===== config.mk =====
export PLATFORM = ihp-sg13g2
export DESIGN_NAME = logic_pair_pipe
export DESIGN_NICKNAME = d
export VERILOG_FILES = /design/src/rtl/logic_pair_pipe.sv
export SDC_FILE = /design/constraint.sdc
export NUM_CORES = 1
export LEC_CHECK = 0
export BUFFER_PORTS_ARGS = -buffer_cell sg13g2_buf_2
export CAP_MARGIN = 15
export CORE_MARGIN = 22
export CORE_UTILIZATION = 54
export DETAILED_ROUTE_END_ITERATION = 8
export HOLD_SLACK_MARGIN = 0.03
export PLACE_DENSITY = 0.81
export REMOVE_ABC_BUFFERS = 1
export SLEW_MARGIN = 20
export SYNTH_ARGS = -nofsm -noshare
export SYNTH_HDL_FRONTEND = slang
export SYNTH_SLANG_ARGS = --single-unit

===== constraint.sdc =====
create_clock -name clk -period 1.1 [get_ports clk]
set_input_delay 0.055 -clock clk [delete_from_list [all_inputs] [get_ports clk]]
set_output_delay 0.055 -clock clk [all_outputs]
set_load 0.005 [all_outputs]

===== src/rtl/logic_pair_pipe.sv =====
// logic_pair_pipe: paired AND / AND-OR results carried through a
// DEPTH-stage valid/ready pipeline with fused or split d semantics.
module logic_pair_pipe #(
  parameter int WIDTH = 8,
  parameter int DEPTH = 2,
  parameter int CNT_W = 16
) (
  input  logic             clk,
  input  logic             rst,
  input  logic             in_valid,
  output logic             in_ready,
  input  logic [WIDTH-1:0] a,
  input  logic [WIDTH-1:0] b,
  input  logic             mode,
  output logic             out_valid,
  input  logic             out_ready,
  output logic [WIDTH-1:0] c,
  output logic [WIDTH-1:0] d,
  output logic [CNT_W-1:0] xfer_cnt
);

  localparam int LAST = DEPTH - 1;

  logic [DEPTH-1:0] v_q;
  logic [DEPTH-1:0] v_d;
  logic [DEPTH-1:0] adv;
  logic [WIDTH-1:0] c_q [DEPTH];
  logic [WIDTH-1:0] c_d [DEPTH];
  logic [WIDTH-1:0] d_q [DEPTH];
  logic [WIDTH-1:0] d_d [DEPTH];
  logic [WIDTH-1:0] cprev_q;
  logic [WIDTH-1:0] cprev_d;
  logic [CNT_W-1:0] cnt_q;
  logic [CNT_W-1:0] cnt_d;

  logic             go;
  logic             acc;
  logic             dlv;
  logic [WIDTH-1:0] and_ab;
  logic [WIDTH-1:0] d0;

  // Advance chain, walked from the output back to stage 0; go is
  // "the stage downstream of i can take data this cycle".
  always_comb begin
    adv = '0;
    go  = out_ready;
    for (int i = LAST; i >= 0; i--) begin
      adv[i] = v_q[i] & go;
      go     = ~v_q[i] | adv[i];
    end
    in_ready = ~rst & go;
  end

  // Stage-0 results; split mode sees c_prev before this edge's update.
  always_comb begin
    acc    = in_valid & in_ready;
    dlv    = v_q[LAST] & out_ready;
    and_ab = a & b;
    d0     = mode ? (cprev_q | b) : (and_ab | b);
  end

  // Next state: load on accept or shift, drop valid on drain, else hold.
  always_comb begin
    v_d     = v_q;
    c_d     = c_q;
    d_d     = d_q;
    cprev_d = cprev_q;
    cnt_d   = cnt_q;
    if (acc) begin
      v_d[0]  = 1'b1;
      c_d[0]  = and_ab;
      d_d[0]  = d0;
      cprev_d = and_ab;
    end else if (adv[0]) begin
      v_d[0] = 1'b0;
    end
    for (int i = 1; i < DEPTH; i++) begin
      if (adv[i-1]) begin
        v_d[i] = 1'b1;
        c_d[i] = c_q[i-1];
        d_d[i] = d_q[i-1];
      end else if (adv[i]) begin
        v_d[i] = 1'b0;
      end
    end
    if (dlv) begin
      cnt_d = cnt_q + CNT_W'(1);
    end
  end

  // State registers; reset discards everything in flight.
  always_ff @(posedge clk) begin
    if (rst) begin
      v_q     <= '0;
      cprev_q <= '0;
      cnt_q   <= '0;
      for (int i = 0; i < DEPTH; i++) begin
        c_q[i] <= '0;
        d_q[i] <= '0;
      end
    end else begin
      v_q     <= v_d;
      cprev_q <= cprev_d;
      cnt_q   <= cnt_d;
      for (int i = 0; i < DEPTH; i++) begin
        c_q[i] <= c_d[i];
        d_q[i] <= d_d[i];
      end
    end
  end

  assign out_valid = v_q[LAST];
  assign c         = c_q[LAST];
  assign d         = d_q[LAST];
  assign xfer_cnt  = cnt_q;

endmodule

==> reports/qor.yml, run 1 <==
logic_synthesis:
  synthTopCellsByArea: "dfrbpq_1, a21oi_1, nand2_1"
  ys_seq_area_frac: 0.566
  ys_ff_latch: 50
  yosysTopAreaCellShare: 0.566
  synth_top_cell_by_area: "dfrbpq_1"
  avgSynthCellArea_um2: 16.6
  syn_area_um2: 4330
  ys_types: 26
  synth_warnings: 1
  synth_cells: 260
setup_path:
  setup.worst_path.class: "flop to flop"
  cp.arrival_ps: 1140
  r2r.worst_path.cells: 5
  worstReg2RegEnd: "xfer_cnt[12]$_SDFFE_PP0P_"
  crit_end: "xfer_cnt[12]$_SDFFE_PP0P_"
  critical_path.top_delay_family: "simple AND/OR/NAND/NOR gates"
  start_kind: "flop"
  r2r_slack_ps: 60
  cp.depth: 5
  crit_chain: "and4_2, nand4_1, buf_2, or3_1, a21oi_1"
  end_kind: "flop"
  regToRegStartpoint: "xfer_cnt[1]$_SDFFE_PP0P_"
  worstPathRequired_ps: 1200
  cp_slowest_stage_delay_ps: 220
  cp_max_fo: 7
  cpMaxStageDelayCell: "and4_2"
  worstSetupStartpoint: "xfer_cnt[1]$_SDFFE_PP0P_"
  crit_buf_inv: 1
placement:
  placed_area_um2: 5070
  gp_congestion: 0.497
  place.port_buffers: 54
  dp_hpwl_mm: 6.27
cells_and_area:
  nets: 405
  drive_gt1_frac: 0.196
  final_common_cell: "buf_2"
  final_cell_mix: "buf_2, tiehi, dfrbpq_1"
  num_antenna_cells: 0
  fillCellCount: 376
  syn_to_final_growth_pct: 28.8
  stdcell_area_um2: 5570
cts:
  cts_tree: "done"
  numCtsBuffers: 9
  cts_root_buffer: "buf_4"
  cts_buffer_depth: 2
  insertion_delay_ps: 230
  cts.sinks: 50
  htreeDepth: 3
  clk_pin_slew_ps: 50
power:
  irDropWorstVdd_v: 0.00496
  leakagePower_uw: 0.165
  power_density_nw_per_um2: 618
  power_uw: 3440
grt:
  grt_pass1_vias: 2031
  grt.overflow.total: 0
  track_usage: 0.0658
  antenna_found_initial: 0
  grt_pass1_wl_mm: 12.8
  grt_max_degree: 9
drt:
  drcViolationCount: 0
  dr_total_vias: 2010
  ant_nets: 0
  routed_via_density: 5.18
  routed_wl_mm: 8.24
  metal3WireLength_mm: 3.36
  drtIter0Drc: 104
  wl_per_cell_um: 21.2
  first_pass_iters: 4
  routed-wl-metal4_um: 275
  wl_metal2_mm: 4.61
timing:
  worst_pin_slew_ps: 197
  max_freq_mhz: 961
  timing.slew.headroom: 0.921
  min_period_ps: 1040
  rsz0062_at_grt: "yes"
  whs_ps: 106
  drv_slew: 0
  fin_skew_ps: 3.59
  drv_fanout: 0
  setup_viol: 0
  finalHoldViolations: 0
  period_share: 0.946
floorplan:
  initial_utilization: 0.557
  die-height_um: 134
  die_w_um: 134
  ios: 55
  taps: 0
  coreArea_um2: 7760
  rows: 23
  dieArea_um2: 17800
flow_run:
  drv_cap: 0
hold_path:
  hp-class: "primary input to flop"
  min_path_cells: 4
run_status:
  run_status: "finished clean"
-- synth_stat cells --
cell	instances
dfrbpq_1	50
nand2_1	46
a21oi_1	40
buf_1	24
nor2_1	18
nand3_1	14
and2_1	11
nor3_1	8
nand4_1	6
o21ai_1	6
or3_1	6
xor2_1	6
buf_2	5
inv_1	4
xnor2_1	3
and4_1	2
buf_4	2
and3_1	1
buf_8	1
mux2_1	1
nand2b_1	1
nand3b_1	1
nor2b_1	1
nor4_2	1
or2_1	1
tiehi	1
-- registers in the layout, indices dropped and copies added, names as in the netlist --
name      cells
cprev_q       8
d             8
xfer_cnt     16
d_q           8
c             8
v_q           2
-- stage by stage --
| step | setup slack (ps) | std cells | TNS (ps) | utilization |
|---|---|---|---|---|
| 2_1_floorplan | 16.7 | 277 | 0 | - |
| 3_3_place_gp | 70.2 | 351 | 0 | 0.653 |
| 3_5_place_dp | 10.4 | 351 | 0 | 0.653 |
| 4_1_cts | 4.95 | 384 | 0 | 0.712 |
| 5_1_grt | -5.25 | 388 | -5.25 | 0.718 |
| 6_report | 59.3 | 388 | 0 | 0.718 |
-- power breakdown --
group	switching, uW	internal [uW]	total, uW
Sequential	15.9	2500	2520
Combinational	111	102	214
Clock	392	318	710
Total	519	2920	3440
-- worst min-delay path by stage --
| stage | start | end |
|---|---|---|
| 5_1_grt | out_ready | v_q[1]$_SDFFE_PP0P_ |
| 6_report | out_ready | xfer_cnt[0]$_SDFFE_PP0P_ |
| 2_1_floorplan | rst | c[0]$_SDFFE_PP0P_ |
| 4_1_cts | out_ready | xfer_cnt[0]$_SDFFE_PP0P_ |
| 3_5_place_dp | rst | xfer_cnt[2]$_SDFFE_PP0P_ |
| 3_3_place_gp | rst | xfer_cnt[2]$_SDFFE_PP0P_ |
-- per-layer routing --
layer	global-route usage	part of all wire	vias to the layer above
Metal1	-	-	1094
Metal2	0.181	0.56	866
Metal3	0.0935	0.41	50
Metal4	0	0.033	0
Metal5	0	0	-
-- area by class of cell --
class | instances | area [um^2] | share of cell area
repair buffers | 96 | 992 | 0.178
tie cells | 50 | 363 | 0.0651
clock buffers | 9 | 131 | 0.0235
flip-flops and latches | 50 | 2450 | 0.440
multi-input cells | 173 | 1580 | 0.283
clock inverters | 6 | 32.7 | 0.00586
inverters | 4 | 21.8 | 0.00391
-- worst reg2reg max path, stage delays in order (launching register included) --
cell	delay, ps
dfrbpq_2	210
and4_2	220
nand4_1	130
buf_2	140
or3_1	140
a21oi_1	80
-- timing repair --
| item | 4_1_cts | 5_1_grt |
|---|---|---|
| setup buffers | 0 | 4 |
| pin swaps | 0 | 4 |
| gates resized for setup | 1 | 5 |
| hold endpoints to repair | 11 | 0 |
| hold buffers | 18 | 0 |
| endpoints found under the setup margin | 2 | 17 |
-- cell families after synthesis --
logic type,share of synthesized area
AO/OA/AOI/OAI,0.0965
XOR/XNOR,0.0302
buffers and inverters,0.0680
flip-flops,0.566
multiplexers,0.00419
other,0.00168
AND/OR/NAND/NOR,0.233
No activity file was read; power rests on OpenSTA's default activity.
==> run 2: changes to the inputs <==
--- a/config.mk
+++ b/config.mk
@@ -7,11 +7,13 @@
 export LEC_CHECK = 0
 export BUFFER_PORTS_ARGS = -buffer_cell sg13g2_buf_2
 export CAP_MARGIN = 15
+export CELL_PAD_IN_SITES_DETAIL_PLACEMENT = 1
+export CELL_PAD_IN_SITES_GLOBAL_PLACEMENT = 2
 export CORE_MARGIN = 22
-export CORE_UTILIZATION = 54
+export CORE_UTILIZATION = 36
 export DETAILED_ROUTE_END_ITERATION = 8
 export HOLD_SLACK_MARGIN = 0.03
-export PLACE_DENSITY = 0.81
+export PLACE_DENSITY = 0.82
 export REMOVE_ABC_BUFFERS = 1
 export SLEW_MARGIN = 20
 export SYNTH_ARGS = -nofsm -noshare
==> reports/qor.yml, run 2 (synthesis gave the netlist of run 1 again) <==
timing:
  setup_slack_ps: 56.3  # was 59.3 ps
  rsz0062_at_grt: "yes"  # unchanged
  setup_viol: 0  # unchanged
  min_period_ps: 1040  # about the same
  fin_skew_ps: 5.01  # was 3.59 ps
  drv_slew: 0  # unchanged
  timing.slew.headroom: 0.932  # was 0.921
  finalHoldViolations: 0  # unchanged
  drv_fanout: 0  # unchanged
  max_freq_mhz: 958  # was 961 MHz
  period_share: 0.949  # was 0.946
  worst_pin_slew_ps: 171  # was 197 ps
floorplan:
  die-height_um: 154  # was 134 um
  die_w_um: 154  # was 134 um
  rows: 28  # was 23
  coreArea_um2: 11600  # was 7760 um^2
  taps: 0  # unchanged
  dieArea_um2: 23600  # was 17800 um^2
  ios: 55  # unchanged
  initial_utilization: 0.373  # was 0.557
grt:
  grt.overflow.total: 0  # unchanged
  antenna_found_initial: 0  # unchanged
  grt_max_degree: 9  # unchanged
  grt_pass1_vias: 2156  # was 2031
  grt_pass1_wl_mm: 14.1  # was 12.8 mm
  track_usage: 0.0530  # was 0.0658
cts:
  numCtsBuffers: 9  # unchanged
  insertion_delay_ps: 230  # about the same
  cts_root_buffer: "buf_4"  # unchanged
  cts_tree: "done"  # unchanged
  clk_pin_slew_ps: 50  # about the same
  htreeDepth: 3  # unchanged
  cts_buffer_depth: 2  # unchanged
  cts.sinks: 50  # unchanged
cells_and_area:
  nets: 408  # was 405
  stdcell_count: 391  # was 388
  fillCellCount: 826  # was 376
  multi_input_area_um2: 1570  # was 1580 um^2
  largest_register_ffs: 16  # unchanged
  regArea_um2: 2450  # about the same
  drive_gt1_frac: 0.189  # was 0.196
  final_cell_mix: "buf_2, tiehi, dfrbpq_1"  # unchanged
  stdcell_area_um2: 5570  # about the same
  syn_to_final_growth_pct: 28.7  # was 28.8%
  final_common_cell: "buf_2"  # unchanged
  num_antenna_cells: 0  # unchanged
setup_path:
  worstPathRequired_ps: 1200  # about the same
  start_kind: "primary input"  # was flop
  end_kind: "flop"  # unchanged
  cp_max_fo: 8  # was 7
  cp.arrival_ps: 1150  # was 1140 ps
  setup.worst_path.class: "primary input to flop"  # was flop to flop
power:
  seqPwrFrac: 0.730  # was 0.732
  pwr-share-clk: 0.209  # was 0.206
  switching_share: 0.154  # was 0.151
  irDropWorstVdd_v: 0.00457  # was 0.00496 V
  comb_power_share: 0.061  # was 0.062
  power_density_nw_per_um2: 620  # was 618 nW/um^2
  p_switching_uw: 530  # was 519 uW
  power_uw: 3450  # was 3440 uW
  p_int_uw: 2920  # about the same
  leakagePower_uw: 0.364  # was 0.165 uW
drt:
  routed_wl_mm: 8.88  # was 8.24 mm
  first_pass_iters: 4  # unchanged
  routed-wl-metal4_um: 7  # was 275 um
  ant_nets: 0  # unchanged
  wl_metal2_mm: 5.26  # was 4.61 mm
  drcViolationCount: 0  # unchanged
  metal3WireLength_mm: 3.61  # was 3.36 mm
  wl_per_cell_um: 22.7  # was 21.2 um
  dr_total_vias: 1942  # was 2010
  routed.top_layer: "Metal4"  # unchanged
  drtIter0Drc: 66  # was 104
  routed_via_density: 4.97  # was 5.18
flow_run:
  drv_cap: 0  # unchanged
placement:
  dp_slack_ps: 55.6  # was 10.4 ps
  gp_congestion: 0.510  # was 0.497
  dp_hpwl_mm: 6.96  # was 6.27 mm
  placed_area_um2: 5090  # was 5070 um^2
  placedCellCount: 356  # was 351
  place.port_buffers: 54  # unchanged
hold_path:
  hp-class: "primary input to flop"  # unchanged
run_status:
  run_status: "finished clean"  # unchanged
[run 2: worst paths after layout]
check                                 from                         to  slack, ps  cells after the start
setup / recovery                       rst    cprev_q[3]$_SDFFE_PP0P_         60                      7
hold / removal                        b[1]    cprev_q[1]$_SDFFE_PP0P_         40                      3
setup reg to reg  xfer_cnt[6]$_SDFFE_PP0P_  xfer_cnt[10]$_SDFFE_PP0P_         70                      5
hold reg to reg          d[1]$_SDFFE_PP0P_          d[1]$_SDFFE_PP0P_        300                      2
[run 2: metrics by stage]
stage | TNS, ps | util | hold slack (ps)
finish | 0 | 0.481 | 39.5
global route | -20.6 | 0.481 | 32.6
CTS | 0 | 0.477 | 34.2
detailed placement | 0 | 0.439 | 245
global placement | 0 | 0.439 | 241
floorplan | 0 | - | 108
[run 2: area by class of cell]
class	instances	share of cell area
flip-flops and latches	50	0.441
multi-input cells	173	0.283
repair buffers	99	0.178
tie cells	50	0.0652
clock buffers	9	0.0235
clock inverters	6	0.00587
inverters	4	0.00391
[run 2: power groups by stage]
stage	registers, uW	logic (uW)	clock network, uW
after CTS	2510	209	759
after detailed placement	2550	171	0
after global placement	2550	169	0
after global routing	2520	239	818
final	2520	212	721
after floorplan	2550	71.6	0
[run 2: critical path, cell delays in order]
cell and delay (ps):
dlygate4sd3_1 360, buf_2 120, inv_1 60, and3_1 150
buf_1 170, nand3_1 140, a21oi_1 90
[run 2: layer usage]
metal / global-route usage / vias to the layer above
Metal2: 0.142 / 837
Metal4: 0 / 0
Metal1: - / 1101
Metal3: 0.0778 / 4
Metal5: 0 / -
[run 2: what timing repair did]
action | CTS | global route
hold endpoints to repair | 12 | 0
setup buffers | 0 | 3
hold buffers | 17 | 0
gates resized for setup | 0 | 6
setup endpoints to repair | 0 | 17
